<file path="config.mk">
export PLATFORM = ihp-sg13g2
export DESIGN_NAME = mmio_ctrl
export DESIGN_NICKNAME = d
export VERILOG_FILES = /design/src/rtl/mmio_ctrl_pkg.sv /design/src/rtl/mmio_ctrl_sync_fifo.sv /design/src/rtl/mmio_ctrl.sv
export SDC_FILE = /design/constraint.sdc
export NUM_CORES = 1
export LEC_CHECK = 0
export ABC_AREA = 0
export BUFFER_PORTS_ARGS = -buffer_cell sg13g2_buf_2
export CAP_MARGIN = 20
export CORE_MARGIN = 24
export CORE_UTILIZATION = 45
export CTS_CLUSTER_DIAMETER = 60
export CTS_CLUSTER_SIZE = 8
export DETAILED_ROUTE_END_ITERATION = 10
export GPL_TIMING_DRIVEN = 0
export PLACE_DENSITY = 0.72
export SLEW_MARGIN = 20
export SYNTH_ARGS = -nofsm -noshare
export SYNTH_HDL_FRONTEND = slang
export SYNTH_SLANG_ARGS = --single-unit
</file>
<file path="constraint.sdc">
create_clock -name clk_in -period 1.2 [get_ports clk_in]
set_clock_uncertainty 0.05 [all_clocks]
set_input_delay 0.06 -clock clk_in [delete_from_list [all_inputs] [get_ports clk_in]]
set_output_delay 0.06 -clock clk_in [all_outputs]
set_load 0.05 [all_outputs]
</file>
<file path="src/rtl/mmio_ctrl_pkg.sv">
// Shared definitions for the MMIO controller: I/O address map, FSM state
// encoding, read-source encoding and a byte-lane helper.
package mmio_ctrl_pkg;

    localparam logic [17:0] IO_UART_ADDR = 18'h30000;
    localparam logic [17:0] IO_CNT_ADDR  = 18'h30004;

    typedef enum logic [1:0] {
        ST_RUN    = 2'd0,
        ST_STOP   = 2'd1,
        ST_HALTED = 2'd2
    } state_e;

    typedef enum logic [1:0] {
        SEL_RAM  = 2'd0,
        SEL_RX   = 2'd1,
        SEL_CNT  = 2'd2,
        SEL_ZERO = 2'd3
    } rd_sel_e;

    // Little-endian byte lane of a 32-bit word.
    function automatic logic [7:0] byte_of(input logic [31:0] word, input logic [1:0] idx);
        logic [7:0] b;
        case (idx)
            2'd0:    b = word[7:0];
            2'd1:    b = word[15:8];
            2'd2:    b = word[23:16];
            2'd3:    b = word[31:24];
            default: b = 8'h00;
        endcase
        return b;
    endfunction

endpackage

</file>
<file path="src/rtl/mmio_ctrl_sync_fifo.sv">
// Single-clock FIFO with occupancy counter; push-on-full and pop-on-empty
// are ignored, simultaneous push and pop keep the occupancy unchanged.
module sync_fifo #(
    parameter int WIDTH = 8,
    parameter int DEPTH = 8
) (
    input  logic             clk,
    input  logic             rst_n,
    input  logic             push,
    input  logic [WIDTH-1:0] wdata,
    input  logic             pop,
    output logic [WIDTH-1:0] rdata,
    output logic             full,
    output logic             empty
);
    localparam int AW = $clog2(DEPTH);
    localparam logic [AW:0] FULL_CNT = (AW+1)'(DEPTH);

    logic [WIDTH-1:0] mem_r [DEPTH];
    logic [AW-1:0]    wr_ptr_r;
    logic [AW-1:0]    rd_ptr_r;
    logic [AW:0]      count_r;
    logic             push_ok_s;
    logic             pop_ok_s;

    assign full      = (count_r == FULL_CNT);
    assign empty     = (count_r == '0);
    assign push_ok_s = push & ~full;
    assign pop_ok_s  = pop & ~empty;
    assign rdata     = mem_r[rd_ptr_r];

    // Storage array; contents are don't-care until written.
    always_ff @(posedge clk) begin
        if (push_ok_s) begin
            mem_r[wr_ptr_r] <= wdata;
        end
    end

    // Pointers and occupancy.
    always_ff @(posedge clk or negedge rst_n) begin
        if (!rst_n) begin
            wr_ptr_r <= '0;
            rd_ptr_r <= '0;
            count_r  <= '0;
        end else begin
            if (push_ok_s) wr_ptr_r <= wr_ptr_r + AW'(1);
            if (pop_ok_s)  rd_ptr_r <= rd_ptr_r + AW'(1);
            case ({push_ok_s, pop_ok_s})
                2'b10:   count_r <= count_r + (AW+1)'(1);
                2'b01:   count_r <= count_r - (AW+1)'(1);
                default: count_r <= count_r;
            endcase
        end
    end

endmodule

</file>
<file path="src/rtl/mmio_ctrl.sv">
// CPU bus decoder: RAM pass-through, UART TX/RX FIFOs, cycle counter with
// byte-wise snapshot reads, and a RUN/STOP/HALTED shutdown sequence.
module mmio_ctrl
    import mmio_ctrl_pkg::*;
#(
    parameter int TX_DEPTH = 8,
    parameter int RX_DEPTH = 8
) (
    input  logic        clk_in,
    input  logic        rst_in,
    input  logic [17:0] mem_a,
    input  logic        mem_wr,
    input  logic [7:0]  mem_dout,
    output logic [7:0]  mem_din,
    output logic        rdy_out,
    output logic        ram_we,
    output logic [16:0] ram_addr,
    output logic [7:0]  ram_wdata,
    input  logic [7:0]  ram_rdata,
    input  logic        rx_valid,
    input  logic [7:0]  rx_data,
    output logic        rx_ready,
    output logic        tx_valid,
    output logic [7:0]  tx_data,
    input  logic        tx_ready,
    output logic        halted
);
    state_e      state_r;
    state_e      state_nxt_s;
    rd_sel_e     sel_r;
    logic        rd_pend_r;
    logic [7:0]  byte_r;
    logic [31:0] cnt_r;
    logic [31:0] snap_r;

    logic        io_s, rd_s, wr_s, uart_hit_s, cnt_hit_s, cnt_blk_s;
    logic        tx_push_s, tx_pop_s, tx_full_s, tx_empty_s;
    logic        rx_push_s, rx_pop_s, rx_full_s, rx_empty_s;
    logic [7:0]  tx_wdata_s, rx_head_s;

    assign io_s       = (mem_a[17:16] == 2'b11);
    assign rdy_out    = (state_r == ST_RUN) & ~tx_full_s;
    assign rd_s       = rdy_out & ~mem_wr;
    assign wr_s       = rdy_out & mem_wr;
    assign uart_hit_s = (mem_a == IO_UART_ADDR);
    assign cnt_hit_s  = (mem_a == IO_CNT_ADDR);
    assign cnt_blk_s  = (mem_a[17:2] == IO_CNT_ADDR[17:2]);

    assign ram_we    = mem_wr & ~io_s & rdy_out;
    assign ram_addr  = mem_a[16:0];
    assign ram_wdata = mem_dout;

    // The stop write enqueues a terminating 0x00 that the normal filter would drop.
    assign tx_push_s  = wr_s & ((uart_hit_s & (mem_dout != 8'h00)) | cnt_hit_s);
    assign tx_wdata_s = cnt_hit_s ? 8'h00 : mem_dout;
    assign tx_valid   = ~tx_empty_s;
    assign tx_pop_s   = ~tx_empty_s & tx_ready;

    assign rx_ready   = ~rx_full_s;
    assign rx_push_s  = rx_valid & ~rx_full_s;
    assign rx_pop_s   = rd_s & uart_hit_s & ~rx_empty_s;

    assign halted     = (state_r == ST_HALTED);

    sync_fifo #(.WIDTH(8), .DEPTH(TX_DEPTH)) u_tx_fifo (
        .clk   (clk_in),
        .rst_n (rst_in),
        .push  (tx_push_s),
        .wdata (tx_wdata_s),
        .pop   (tx_pop_s),
        .rdata (tx_data),
        .full  (tx_full_s),
        .empty (tx_empty_s)
    );

    sync_fifo #(.WIDTH(8), .DEPTH(RX_DEPTH)) u_rx_fifo (
        .clk   (clk_in),
        .rst_n (rst_in),
        .push  (rx_push_s),
        .wdata (rx_data),
        .pop   (rx_pop_s),
        .rdata (rx_head_s),
        .full  (rx_full_s),
        .empty (rx_empty_s)
    );

    // FSM state register.
    always_ff @(posedge clk_in or negedge rst_in) begin
        if (!rst_in) state_r <= ST_RUN;
        else         state_r <= state_nxt_s;
    end

    // FSM next state; HALTED is left only through reset.
    always_comb begin
        state_nxt_s = state_r;
        case (state_r)
            ST_RUN: begin
                if (wr_s & cnt_hit_s) state_nxt_s = ST_STOP;
                else                  state_nxt_s = ST_RUN;
            end
            ST_STOP: begin
                if (tx_empty_s) state_nxt_s = ST_HALTED;
                else            state_nxt_s = ST_STOP;
            end
            ST_HALTED: state_nxt_s = ST_HALTED;
            default:   state_nxt_s = ST_RUN;
        endcase
    end

    // Free-running cycle counter, frozen once halted.
    always_ff @(posedge clk_in or negedge rst_in) begin
        if (!rst_in)                  cnt_r <= 32'd0;
        else if (state_r != ST_HALTED) cnt_r <= cnt_r + 32'd1;
        else                          cnt_r <= cnt_r;
    end

    // Read-source select and captured I/O byte for the following cycle.
    always_ff @(posedge clk_in or negedge rst_in) begin
        if (!rst_in) begin
            sel_r     <= SEL_RAM;
            rd_pend_r <= 1'b0;
            byte_r    <= 8'h00;
            snap_r    <= 32'd0;
        end else begin
            rd_pend_r <= rd_s;
            if (rd_s) begin
                if (!io_s) begin
                    sel_r <= SEL_RAM;
                end else if (uart_hit_s) begin
                    sel_r  <= SEL_RX;
                    byte_r <= rx_empty_s ? 8'h00 : rx_head_s;
                end else if (cnt_blk_s) begin
                    sel_r <= SEL_CNT;
                    if (mem_a[1:0] == 2'b00) begin
                        snap_r <= cnt_r;
                        byte_r <= cnt_r[7:0];
                    end else begin
                        byte_r <= byte_of(snap_r, mem_a[1:0]);
                    end
                end else begin
                    sel_r  <= SEL_ZERO;
                    byte_r <= 8'h00;
                end
            end
        end
    end

    // Read data mux; RAM data arrives one cycle after its address.
    always_comb begin
        mem_din = 8'h00;
        if (rd_pend_r) begin
            case (sel_r)
                SEL_RAM: mem_din = ram_rdata;
                SEL_RX:  mem_din = byte_r;
                SEL_CNT: mem_din = byte_r;
                default: mem_din = 8'h00;
            endcase
        end else begin
            mem_din = 8'h00;
        end
    end

endmodule

</file>
# Word level (Yosys, flattened, before mapping)
# Memory sizes are Yosys's and may differ from the RTL's.
# Index checks and enable logic that the tools add are counted.
[totals]
word_cells = 96
latchBits = 0
n_memories = 2
out_inout_bits = 46
ff_bits = 97
inputBits = 47
romBits = 0
ram_bits = 128
[mem_list]
columns = ["name", "depth", "width", "read_ports", "rd_ports_with_merged_regs", "wr", "line", "rtl"]
rows = [
  ["u_rx_fifo.mem_r", 8, 8, 1, 0, 1, "mmio_ctrl_sync_fifo.sv:19", "logic [WIDTH-1:0] mem_r [DEPTH];"],
  ["u_tx_fifo.mem_r", 8, 8, 1, 0, 1, "mmio_ctrl_sync_fifo.sv:19", ""],
]
[op_classes]
mul = 0
bitwise_logic = 24
n_eq_ne = 18
shifts = 0
magnitude_cmp = 0
div_mod_pow = 0
addsub = 9
muxes = 20
reduce_logical = 11
[op_table]
columns = ["operator", "n"]
rows = [
  ["2-to-1 mux 8 bit", 6],
  ["== test 18 bit (second input constant)", 2],
  ["adder 32 x 1 -> 32 bit (second input constant)", 1],
  ["case mux 8 bit (3 select lines)", 1],
  ["bitwise AND 1 bit", 16],
  ["== test 16 bit (second input constant)", 1],
  ["case mux 4 bit (2 select lines)", 2],
  ["case mux 8 bit (2 select lines)", 1],
  ["== test 2 bit (second input constant)", 7],
  ["adder 3 x 1 -> 3 bit (second input constant)", 4],
  ["== test 2 x 1 -> 1 bit (second input constant)", 5],
  ["adder 4 x 1 -> 4 bit (second input constant)", 2],
  ["== test 4 bit (second input constant)", 2],
  ["zero test 4 bit", 2],
  ["nonzero test 8 bit", 1],
  ["subtractor 4 x 1 -> 4 bit (second input constant)", 2],
  ["inverter 1 bit", 7],
  ["zero test 2 bit", 3],
  ["2-to-1 mux 1 bit", 6],
  ["2-to-1 mux 2 bit", 3],
  ["case mux 2 bit (3 select lines)", 1],
  ["AND reduction 5 bit", 1],
  ["nonzero test 2 bit", 2],
  ["!= test 2 bit (second input constant)", 1],
  ["3 further kinds", 3],
]

# Longest topological paths before layout
# Gate-level depths: netlist (run 1).
[depth]
word_depth = 9
ltp_mapped = 8

# Cells and area by module
# A second synthesis (run 1) with hierarchy kept.
[hier_totals]
hier_cells = 811
hier_area_um2 = 19359.3
[modules_own_cells]
columns = ["module", "instances", "seq_area_each_um2", "cells_per_inst", "area_per_inst_um2"]
rows = [
  ["mmio_ctrl", 1, 3380.2, 340, 6618.6],
  ["sync_fifo (u_rx_fifo)", 1, 3625.2, 232, 6379.4],
  ["sync_fifo (u_tx_fifo)", 1, 3625.2, 239, 6361.2],
]

# Worst setup path after synthesis (run 1)
# OpenSTA, ideal clock, no wires.
[synth_path]
kind = "register -> register"
start = "register state_r[1]"
end = "memory u_tx_fifo.mem_r[2][0]"
arrival_ps = 1296
setup_slack_ps = -268
path_stages_with_launch = 9
period_less_slack_ps = 1468
cell_sequence = "dfrbpq_1 or2_1 a21oi_2 nand3_1 buf_4 buf_4 nor4_2 buf_4 mux2_1"
[synth_via]
elab_chain_len = 7
[synth_lines]
columns = ["element", "line", "rtl"]
rows = [
  ["start: declaration", "mmio_ctrl.sv:28", "state_e state_r;"],
  ["start signal: assignment", "mmio_ctrl.sv:90", "else state_r <= state_nxt_s;"],
  ["zero test 2 bit", "mmio_ctrl.sv:42", "assign rdy_out = (state_r == ST_RUN) & ~tx_full_s;"],
  ["bitwise AND 1 bit", "mmio_ctrl.sv:42", ""],
  ["net rdy_out", "mmio_ctrl.sv:15", "output logic rdy_out,"],
  ["bitwise AND 1 bit", "mmio_ctrl.sv:44", "assign wr_s = rdy_out & mem_wr;"],
  ["bitwise AND 1 bit", "mmio_ctrl.sv:54", "assign tx_push_s = wr_s & ((uart_hit_s & (mem_dout != 8'h00)) | cnt_hit_s);"],
  ["bitwise AND 1 bit", "mmio_ctrl_sync_fifo.sv:28", "assign push_ok_s = push & ~full;"],
  ["2-to-1 mux 1 bit", "mmio_ctrl_sync_fifo.sv:34", "if (push_ok_s) begin"],
  ["2-to-1 mux 1 bit (implied by the code)", "mmio_ctrl_sync_fifo.sv:35", "mem_r[wr_ptr_r] <= wdata;"],
  ["end: declaration", "mmio_ctrl_sync_fifo.sv:19", ""],
]
# The timed path passes the listed nets, and every way through them passes these cells.

# Final worst setup path (run 1)
[layout_path]
start = "register state_r[0]"
end = "memory u_tx_fifo.mem_r[2][4]"
[layout_via]
elab_chain_len = 7
[layout_lines]
columns = ["element", "line"]
rows = [
  ["zero test 2 bit", "mmio_ctrl.sv:42"],
  ["bitwise AND 1 bit", "mmio_ctrl.sv:42"],
  ["bitwise AND 1 bit", "mmio_ctrl.sv:44"],
  ["bitwise AND 1 bit", "mmio_ctrl.sv:54"],
  ["bitwise AND 1 bit", "mmio_ctrl_sync_fifo.sv:28"],
  ["2-to-1 mux 1 bit", "mmio_ctrl_sync_fifo.sv:34"],
  ["2-to-1 mux 1 bit (implied by the code)", "mmio_ctrl_sync_fifo.sv:35"],
]
# No other way between the ends.

==> flow_metrics.env, run 1 <==
export IMPL_r2r_start="state_r[0]$_DFF_PN0_"
export IMPL_grt_max_degree=9
export IMPL_ios=93
export IMPL_p_leak_nw=1290
export IMPL_grt_pass1_wl_um=55080
export IMPL_gp_congestion=0.5134
export IMPL_clk_path_buf_depth=3
export IMPL_layout_cells_non_filler=1214
export IMPL_fanout_violations=0
export IMPL_final_hold_violation_count=0
export IMPL_clock_power_share_pct=33.1
export IMPL_cts_num_sinks=217
export IMPL_start_kind="flip-flop"
export IMPL_dieHeight_um=256.3
export IMPL_power_w=0.02126
export IMPL_avgViaCountPerCell=5.988
export IMPL_status="finished, violations left"
export IMPL_rsz0062_at_grt="true"
export IMPL_cts_reportedPaths_clkPinSlew_ns=0.02
export IMPL_final_common_cell="dfrbpq_1"
export IMPL_maxCapViolations=0
export IMPL_core_sq_um=42420
export IMPL_yosysUniqueCellTypes=35
export IMPL_finalInstanceArea_sq_um=25720
export IMPL_nets=1253
export IMPL_wirelength_um=37300
export IMPL_ys_warn_count=1
export IMPL_p_sw_w=0.003594
export IMPL_track_usage_pct=7.307
export IMPL_crit_top_cell="buf_8"
export IMPL_worstPathRequired_ns=1.31
export IMPL_end_kind="flip-flop"
export IMPL_pwr_share_seq_pct=55.6
export IMPL_wl_per_cell_um=30.72
export IMPL_taps=0
export IMPL_dpl_cell_area_sq_um=21540
export IMPL_cpPeakStageDelay_ns=0.19
export IMPL_criticalPathCategory="reg2reg"
export IMPL_startpoint="state_r[0]$_DFF_PN0_"
export IMPL_dp_cells=1078
export IMPL_dp_hpwl_um=25810
export IMPL_numCtsBuffers=39
export IMPL_hp_start="rx_data[0]"
export IMPL_drive_gt1_share_pct=25.54
export IMPL_path_cells="or2_1, a21oi_2, nand3_1, buf_4, buf_8, buf_16, nor4_2, buf_8, mux2_1"
export IMPL_fmax_ghz=0.7368
export IMPL_start_util_pct=46.03
export IMPL_worst_pin_slew_ns=0.2774
export IMPL_final_cell_mix="dfrbpq_1, mux2_1, tiehi, buf_1, buf_2"
export IMPL_cp_arrival_ns=1.47
export IMPL_drtIter0Drc=310
export IMPL_die_w_um=256.3
export IMPL_final_antenna_net_count=0
export IMPL_htree_num_levels=3
export IMPL_p_int_w=0.01767
export IMPL_slowest_stage="dfrbpq_2"
export IMPL_post_route_period_util_pct=113.1
export IMPL_via_count=7270
export IMPL_grt_pass1_vias=7603
export IMPL_timing_final_ws_setup_ns=-0.1572
export IMPL_cp_max_fo=8
export IMPL_clock_tree_root_cell="buf_8"
export IMPL_finalSetupViolCount=139
export IMPL_grt_overflow_total=0
export IMPL_yosysTopAreaCell="dfrbpq_1"
export IMPL_netlist_instances=831
export IMPL_swShare_pct=16.90
export IMPL_combPwrFrac_pct=11.3
export IMPL_antenna_found_initial=0
export IMPL_ir_drop_mv=10.63
export IMPL_max_slew_margin_rel_pct=88.94
export IMPL_finalCriticalPeriod_ns=1.357
export IMPL_cts_tree="done"
export IMPL_rows=54
export IMPL_ys_seq_area_share_pct=54.44
export IMPL_violations="negative setup slack"
export IMPL_synth_top_area_share_pct=54.44
export IMPL_diodes=0
export IMPL_crit_family="buffers and inverters"
export IMPL_p_per_area_nw_per_um2=826.8
export IMPL_syn_area_sq_um=19530
export IMPL_synth_seq_cells=217
export IMPL_drc=0
export IMPL_dieArea_sq_um=65690
export IMPL_drtPass1Iterations=4
export IMPL_holdCritPathClass="in2reg"
export IMPL_place_ws_ns=-0.7888
export IMPL_clock_latency_ns=0.29
export IMPL_syn_area_per_cell_sq_um=23.50
export IMPL_yosys_top_cells_area="dfrbpq_1, mux2_1, mux4_1, xnor2_1, buf_1"
export IMPL_port_buffers=82
export IMPL_syn_to_final_growth_pct=31.70
export IMPL_slew_violations=0
export IMPL_crit_buf_inv=4
state kept, by name, indices dropped and copies added (netlist names), 4 cells and up:
signal and cells:
cnt_r 32, byte_r 8, u_rx_fifo.mem_r 64, snap_r 24, u_tx_fifo.count_r 4, u_tx_fifo.mem_r 64, u_rx_fifo.count_r 4
synth_stat cells:
library cell  instances
mux2_2                1
buf_2                20
xor2_1                9
a21oi_1               3
or3_1                 4
nor4_2               10
inv_1                21
nor4_1                4
nor3_2                1
and3_1                7
tiehi                 1
buf_1                57
and2_1               18
buf_4                14
xnor2_1              38
nor3_1               16
nand3_1              18
or2_1                 6
and4_1                7
nor2_2                1
nand4_1              14
buf_8                11
or4_1                 2
nand2_1              44
a22oi_1              17
o21ai_1              13
mux4_1               40
a221oi_1              2
nand2b_1              9
a21o_1                3
dfrbpq_1            217
mux2_1              179
nor2_1               12
a21oi_2               2
nor2b_1              10
power by group through the flow:
| stage | Clock (W) | Sequential (W) | Combinational [W] |
|---|---|---|---|
| after floorplan | 0 | 0.0117 | 0.00173 |
| after detailed placement | 0 | 0.0119 | 0.00216 |
| after global routing | 0.00738 | 0.0119 | 0.00261 |
| after global placement | 0 | 0.0118 | 0.00209 |
| after CTS | 0.00710 | 0.0118 | 0.00226 |
| final | 0.00704 | 0.0118 | 0.00241 |
logic make-up after synthesis:
logic type	synth area share [%]
AO/OA/AOI/OAI	2.180
XOR/XNOR	3.494
buffers and inverters	6.003
flip-flops	54.44
multiplexers	24.54
other	0.03717
AND/OR/NAND/NOR	9.302
layout make-up:
class	instances	area, sq um
Buffer	90	1286
Clock buffer	45	1802
Clock inverter	4	25.40
Fill cell	1946	16710
Inverter	21	132.5
Multi-Input combinational cell	490	7905
Sequential cell	217	10670
Tie cell	128	929.0
Timing Repair Buffer	219	2967
worst reg2reg max path, stage delays in order, from the launching register on:
cell and delay [ns]:
dfrbpq_2 0.19, or2_1 0.11, a21oi_2 0.08, nand3_1 0.08, buf_4 0.11, buf_8 0.08
buf_16 0.07, nor4_2 0.14, buf_8 0.15, mux2_1 0.17
through the flow:
step | hold WS, ns | setup TNS (ns) | utilization, %
2_1_floorplan | 0.1070 | -12.61 | -
3_3_place_gp | 0.2114 | -57.92 | 50.11
3_5_place_dp | 0.2129 | -69.54 | 50.76
4_1_cts | 0.00007641 | -9.142 | 59.20
5_1_grt | 0.002872 | -21.99 | 60.62
6_report | 0.01802 | -9.841 | 60.62
per-layer routing:
metal | routed length (um) | global-route usage [%]
Metal2 | 20680 | 18.92
Metal4 | 1347 | 0
Metal3 | 15260 | 11.13
Metal5 | 6 | 0
final timing paths:
path	endpoint	slack, ns	cells past startpoint
setup / recovery	u_tx_fifo.mem_r[2][4]$_DFFE_PP_	-0.16	9
hold / removal	u_rx_fifo.mem_r[3][0]$_DFFE_PP_	0.02	2
setup reg to reg	u_tx_fifo.mem_r[2][4]$_DFFE_PP_	-0.16	9
hold reg to reg	cnt_r[31]$_DFFE_PN0P_	0.22	1
max in group asynchronous	cnt_r[28]$_DFFE_PN0P_	0.15	5
min in group asynchronous	u_tx_fifo.rd_ptr_r[2]$_DFFE_PN0P_	0.10	2
what timing repair did:
| item | CTS | global route |
|---|---|---|
| hold buffers | 6 | 0 |
| gates resized for setup | 187 | 63 |
| endpoints found under the hold margin | 19 | 0 |
| setup buffers | 57 | 46 |
| setup endpoints to repair | 217 | 216 |
| pin swaps | 52 | 50 |
Power figures use the tool's default switching activity.
==> run 2, diff against run 1 <==
CORE_MARGIN = unset   (was 24)
==> run 2 against run 1 <==
  * Global-route usage up 0.74 points
  * Critical path depth unchanged
  * Final area down 0.39%
  * Non-clock buffer count up 6
  * First-iteration DRC count down 3.9%
  * Register-to-register slack about the same
  * Combinational power down 6%
  * Hold slack better by 0.012 ns
  * Wire length down 1.8%
  * Die area down 9.9%
  * The flow still finishes with violations (negative setup slack)
  * Sequential share of layout area up 0.20 points
  * Flip-flop and latch count unchanged
  * Critical path type unchanged
  * Critical endpoint is now u_tx_fifo.mem_r[0][3]$_DFFE_PP_
==> flow_metrics.env, run 2 (synthesis gave the netlist of run 1 again) <==
export IMPL_final_hold_violation_count=0
export IMPL_hold_path_depth=4
export IMPL_crit_buf_inv=4
export IMPL_tns_ns=-9.519
export IMPL_drive_gt1_share_pct=24.92
export IMPL_die_w_um=243.3
export IMPL_status="finished, violations left"
export IMPL_antenna_found_initial=0
export IMPL_rr_endpoint="u_tx_fifo.mem_r[0][3]$_DFFE_PP_"
export IMPL_finalSetupViolCount=121
export IMPL_finalCriticalPeriod_ns=1.350
export IMPL_criticalPathCategory="reg2reg"
export IMPL_slowest_stage="dfrbpq_2"
export IMPL_reg_top3="u_rx_fifo.mem_r (64), u_tx_fifo.mem_r (64), cnt_r (32)"
export IMPL_grt_pass1_vias=7591
export IMPL_ios=93
export IMPL_slew_violations=0
export IMPL_cts_num_sinks=217
export IMPL_cp_num_cells=9
export IMPL_taps=0
export IMPL_rows=54
export IMPL_hold_slack_ns=0.02959
export IMPL_r2r_start="state_r[0]$_DFF_PN0_"
export IMPL_r2r_setup_slack_ns=-0.15
export IMPL_ff2ff_path_depth=9
export IMPL_fmax_ghz=0.7405
export IMPL_rsz0062_at_grt="true"
export IMPL_clk_path_buf_depth=3
export IMPL_syn_to_final_growth_pct=31.19
export IMPL_startpoint="state_r[0]$_DFF_PN0_"
export IMPL_drtPass1Iterations=4
export IMPL_clock_latency_ns=0.29
export IMPL_htree_num_levels=3
export IMPL_gp_congestion=0.4940
export IMPL_violations="negative setup slack"
export IMPL_crit_family="buffers and inverters"
export IMPL_wirelength_um=36630
export IMPL_hp_start="mem_a[0]"
export IMPL_avgViaCountPerCell=5.926
export IMPL_timing_final_ws_setup_ns=-0.1504
export IMPL_numCtsBuffers=40
export IMPL_dpl_cell_area_sq_um=21540
export IMPL_core_sq_um=42420
export IMPL_cts_tree="done"
export IMPL_cpPeakStageDelay_ns=0.19
export IMPL_final_antenna_net_count=0
export IMPL_whs_endpoint="byte_r[7]$_DFFE_PN0P_"
export IMPL_drc=0
export IMPL_maxCapViolations=0
export IMPL_final_cell_mix="dfrbpq_1, mux2_1, buf_1, tiehi, buf_2"
export IMPL_worst_pin_slew_ns=0.3025
export IMPL_diodes=0
export IMPL_track_usage_pct=8.044
export IMPL_nets=1260
export IMPL_finalInstanceArea_sq_um=25620
export IMPL_end_kind="flip-flop"
export IMPL_fillCellCount=1994
export IMPL_start_util_pct=46.03
export IMPL_drtIter0Drc=298
export IMPL_dieHeight_um=243.3
export IMPL_cp_arrival_ns=1.47
export IMPL_crit_top_cell="buf_8"
export IMPL_via_count=7253
export IMPL_cp_max_fo=8
export IMPL_post_route_period_util_pct=112.5
export IMPL_p_per_area_nw_per_um2=827.1
export IMPL_grt_overflow_total=0
export IMPL_cts_reportedPaths_clkPinSlew_ns=0.02
export IMPL_p_leak_nw=1281
export IMPL_place_ws_ns=-0.7668
export IMPL_worstPathRequired_ns=1.32
export IMPL_dp_hpwl_um=25280
export IMPL_port_buffers=82
export IMPL_fanout_violations=0
export IMPL_grt_pass1_wl_um=54710
export IMPL_grt_max_degree=9
export IMPL_path_cells="or2_1, a21oi_2, nand3_1, buf_4, buf_8, buf_16, nor4_2, buf_8, mux2_1"
export IMPL_dieArea_sq_um=59200
export IMPL_power_w=0.02119
export IMPL_max_slew_margin_rel_pct=87.94
export IMPL_clock_tree_root_cell="buf_8"
export IMPL_wl_per_cell_um=29.92
export IMPL_final_common_cell="dfrbpq_1"
export IMPL_ir_drop_mv=11.90
export IMPL_start_kind="flip-flop"
export IMPL_holdCritPathClass="in2reg"
-- run 2: worst reg2reg max path, delay by kind of cell, from the launching register on --
| family | cells | stage delay [ns] |
|---|---|---|
| buffers and inverters | 4 | 0.41 |
| AO/OA/AOI/OAI | 1 | 0.08 |
| flip-flops | 1 | 0.19 |
| AND/OR/NAND/NOR | 3 | 0.33 |
| multiplexers | 1 | 0.17 |
-- run 2: through the flow --
step,cells,util [%]
2_1_floorplan,958,-
3_3_place_gp,1040,50.11
3_5_place_dp,1079,50.78
4_1_cts,1177,59.00
5_1_grt,1224,60.38
6_report,1224,60.38
-- run 2: repair_timing --
action	4_1_cts	5_1_grt
endpoints found under the setup margin	218	210
endpoints found under the hold margin	41	0
cloned	0	0
gates resized for setup	173	66
setup buffers	47	57
pin swaps	45	57
hold buffers	9	0
-- run 2: cell type report --
| type | count | area, sq um | share of cell area, % |
|---|---|---|---|
| Sequential cell | 217 | 10680 | 41.70 |
| Multi-Input combinational cell | 490 | 7887 | 30.79 |
| Timing Repair Buffer | 229 | 2961 | 11.56 |
| Clock buffer | 46 | 1804 | 7.040 |
| Buffer | 86 | 1179 | 4.604 |
| Tie cell | 128 | 929.0 | 3.626 |
| Inverter | 21 | 132.5 | 0.5170 |
| Clock inverter | 7 | 43.55 | 0.1700 |
-- run 2: worst max path at each step --
stage / endpoint / slack, ns
after floorplan: u_tx_fifo.mem_r[1][0]$_DFFE_PP_ / -0.23
after global placement: cnt_r[31]$_DFFE_PN0P_ / -0.33
after detailed placement: tx_data[4] / -0.77
after CTS: tx_data[2] / -0.20
after global routing: tx_data[4] / -0.22
final: u_tx_fifo.mem_r[0][3]$_DFFE_PP_ / -0.15
-- run 2: per-layer routing --
metal   GRT usage, %  wire length, um
Metal3         12.56            15250
Metal5             0                3
Metal2         20.23            20370
Metal4        0.1549             1006
-- run 2: where the power goes --
part           internal (W)  switching (W)  total, W
combinational       0.00135       0.000902   0.00226
clock               0.00480        0.00228   0.00708
sequential           0.0114       0.000435    0.0118
total                0.0176        0.00362    0.0212
==> run 3, diff against run 2 <==
CORE_UTILIZATION = 50   (was 45)
GPL_TIMING_DRIVEN = unset   (was 0)
PLACE_DENSITY = unset   (was 0.72)
PLACE_DENSITY_LB_ADDON = 0.15   (was unset)
==> run 3 against run 2 <==
  * The run still ends with negative setup slack unresolved
  * Non-clock buffer count down 22
  * Setup slack better by 0.035 ns
  * Cell count down 2.0%
  * Flip-flop and latch count unchanged
  * Largest cell class unchanged
  * Largest power group unchanged
==> flow_metrics.env, run 3 (synthesis gave the netlist of run 1 again) <==
export IMPL_nets=1237
export IMPL_diodes=0
export IMPL_grt_overflow_total=0
export IMPL_fillCellCount=1678
export IMPL_avgViaCountPerCell=5.781
export IMPL_dpl_cell_area_sq_um=22030
export IMPL_timing_final_ws_setup_ns=-0.1153
export IMPL_clk_path_buf_depth=3
export IMPL_cts_num_sinks=217
export IMPL_dieArea_sq_um=54110
export IMPL_grt_pass1_wl_um=53650
export IMPL_criticalPathCategory="reg2reg"
export IMPL_gp_congestion=0.4819
export IMPL_drtPass1Iterations=7
export IMPL_drive_gt1_share_pct=22.69
export IMPL_hold_path_depth=4
export IMPL_cpPeakStageDelay_ns=0.18
export IMPL_start_kind="flip-flop"
export IMPL_drtIter0Drc=285
export IMPL_r2r_start="cnt_r[5]$_DFFE_PN0P_"
export IMPL_taps=0
export IMPL_via_count=6931
export IMPL_tns_ns=-6.728
export IMPL_fanout_violations=0
export IMPL_ff2ff_path_depth=8
export IMPL_wl_per_cell_um=28.67
export IMPL_ir_drop_mv=10.74
export IMPL_htree_num_levels=3
export IMPL_syn_to_final_growth_pct=27.89
export IMPL_final_hold_violation_count=0
export IMPL_cp_arrival_ns=1.43
export IMPL_p_leak_nw=1036
export IMPL_crit_buf_inv=3
export IMPL_dp_hpwl_um=25300
export IMPL_finalSetupViolCount=121
export IMPL_finalCriticalPeriod_ns=1.315
export IMPL_start_util_pct=51.34
export IMPL_whs_endpoint="u_tx_fifo.count_r[3]$_DFFE_PN0P_"
export IMPL_violations="negative setup slack"
export IMPL_r2r_setup_slack_ns=-0.12
export IMPL_cp_max_fo=8
export IMPL_hp_start="mem_wr"
export IMPL_p_per_area_nw_per_um2=838.2
export IMPL_rsz0062_at_grt="true"
export IMPL_worstPathRequired_ns=1.31
export IMPL_reg_top3="u_rx_fifo.mem_r (64), u_tx_fifo.mem_r (64), cnt_r (32)"
export IMPL_track_usage_pct=8.420
export IMPL_drc=0
export IMPL_grt_max_degree=9
export IMPL_dieHeight_um=232.6
export IMPL_end_kind="flip-flop"
export IMPL_status="finished, violations left"
export IMPL_final_antenna_net_count=0
export IMPL_post_route_period_util_pct=109.6
export IMPL_wirelength_um=34380
export IMPL_fmax_ghz=0.7603
export IMPL_die_w_um=232.6
export IMPL_port_buffers=92
export IMPL_clock_latency_ns=0.29
export IMPL_path_cells="and4_1, nand4_1, buf_4, buf_4, nor3_2, buf_8, nand3_1, xnor2_1"
export IMPL_final_common_cell="dfrbpq_1"
export IMPL_worst_pin_slew_ns=0.3551
export IMPL_clock_tree_root_cell="buf_8"
export IMPL_holdCritPathClass="in2reg"
export IMPL_crit_family="simple AND/OR/NAND/NOR gates"
export IMPL_max_slew_margin_rel_pct=85.84
export IMPL_cts_tree="done"
export IMPL_core_sq_um=38030
export IMPL_numCtsBuffers=39
export IMPL_crit_top_cell="buf_4"
export IMPL_maxCapViolations=0
export IMPL_grt_pass1_vias=7638
export IMPL_finalInstanceArea_sq_um=24970
export IMPL_rr_endpoint="cnt_r[22]$_DFFE_PN0P_"
export IMPL_ios=93
export IMPL_final_cell_mix="dfrbpq_1, mux2_1, tiehi, buf_1, buf_2"
export IMPL_cts_reportedPaths_clkPinSlew_ns=0.02
export IMPL_slew_violations=0
export IMPL_slowest_stage="dfrbpq_1"
export IMPL_antenna_found_initial=0
export IMPL_rows=51
-- run 3: worst max path at each step --
stage,startpoint,end,slack [ns],cells past startpoint
detailed placement,mem_a[12],u_tx_fifo.mem_r[2][4]$_DFFE_PP_,-0.37,6
floorplan,state_r[0]$_DFF_PN0_,u_tx_fifo.mem_r[1][0]$_DFFE_PP_,-0.23,8
global placement,mem_a[12],u_tx_fifo.mem_r[2][4]$_DFFE_PP_,-0.34,6
finish,cnt_r[5]$_DFFE_PN0P_,cnt_r[22]$_DFFE_PN0P_,-0.12,8
global route,state_r[0]$_DFF_PN0_,cnt_r[22]$_DFFE_PN0P_,-0.19,9
CTS,cnt_r[5]$_DFFE_PN0P_,cnt_r[29]$_DFFE_PN0P_,-0.1,7
-- run 3: layout make-up --
| class | count | area [sq um] | share of cell area [%] |
|---|---|---|---|
| clock buffer | 44 | 1735 | 6.946 |
| clock inverter | 6 | 47.17 | 0.1889 |
| inverter | 21 | 121.6 | 0.4868 |
| multi-input combinational | 490 | 7869 | 31.51 |
| sequential | 217 | 10640 | 42.61 |
| tie | 128 | 929.0 | 3.720 |
| timing repair buffer | 293 | 3631 | 14.54 |
-- run 3: repair_timing --
action                     in CTS  in global routing
hold endpoints to repair       70                  0
gates resized for setup        71                 55
setup endpoints to repair     139                179
hold buffers                   11                  0
pin swaps                      26                 24
setup buffers                  11                 10
-- run 3: where the power goes --
part | total, W | switching [W] | internal, W
Sequential | 0.0118 | 0.000440 | 0.0114
Clock | 0.00686 | 0.00223 | 0.00463
Combinational | 0.00223 | 0.000864 | 0.00136
Total | 0.0209 | 0.00354 | 0.0174
-- run 3: worst reg2reg max path, stage by stage, from the launching register on --
cell and delay [ns]:
dfrbpq_1 0.18, and4_1 0.18, nand4_1 0.10, buf_4 0.11, buf_4 0.08, nor3_2 0.12, buf_8 0.12, nand3_1 0.13
xnor2_1 0.13
-- run 3: routing by layer --
layer   share of wire, %  routed length, um  vias up  global-route usage, %
Metal5             0.058                 20        -                      0
Metal2                57              19710     3109                  21.23
Metal1                 -                  -     3751                      -
Metal4               1.2                412        4                      0
Metal3                41              14240       67                  13.27
-- run 3: through the flow --
| step | hold slack (ns) | instances | setup WS, ns | power (W) | utilization, % |
|---|---|---|---|---|---|
| 6_report | 0.05008 | 1199 | -0.1153 | 0.02093 | 65.66 |
| 5_1_grt | 0.03199 | 1199 | -0.1880 | 0.02160 | 65.66 |
| 4_1_cts | 0.01664 | 1191 | -0.09541 | 0.02101 | 64.78 |
| 3_5_place_dp | 0.2141 | 1119 | -0.3670 | 0.01407 | 57.94 |
| 3_3_place_gp | 0.2120 | 1119 | -0.3351 | 0.01401 | 57.94 |
| 2_1_floorplan | 0.1070 | 958 | -0.2310 | 0.01345 | - |
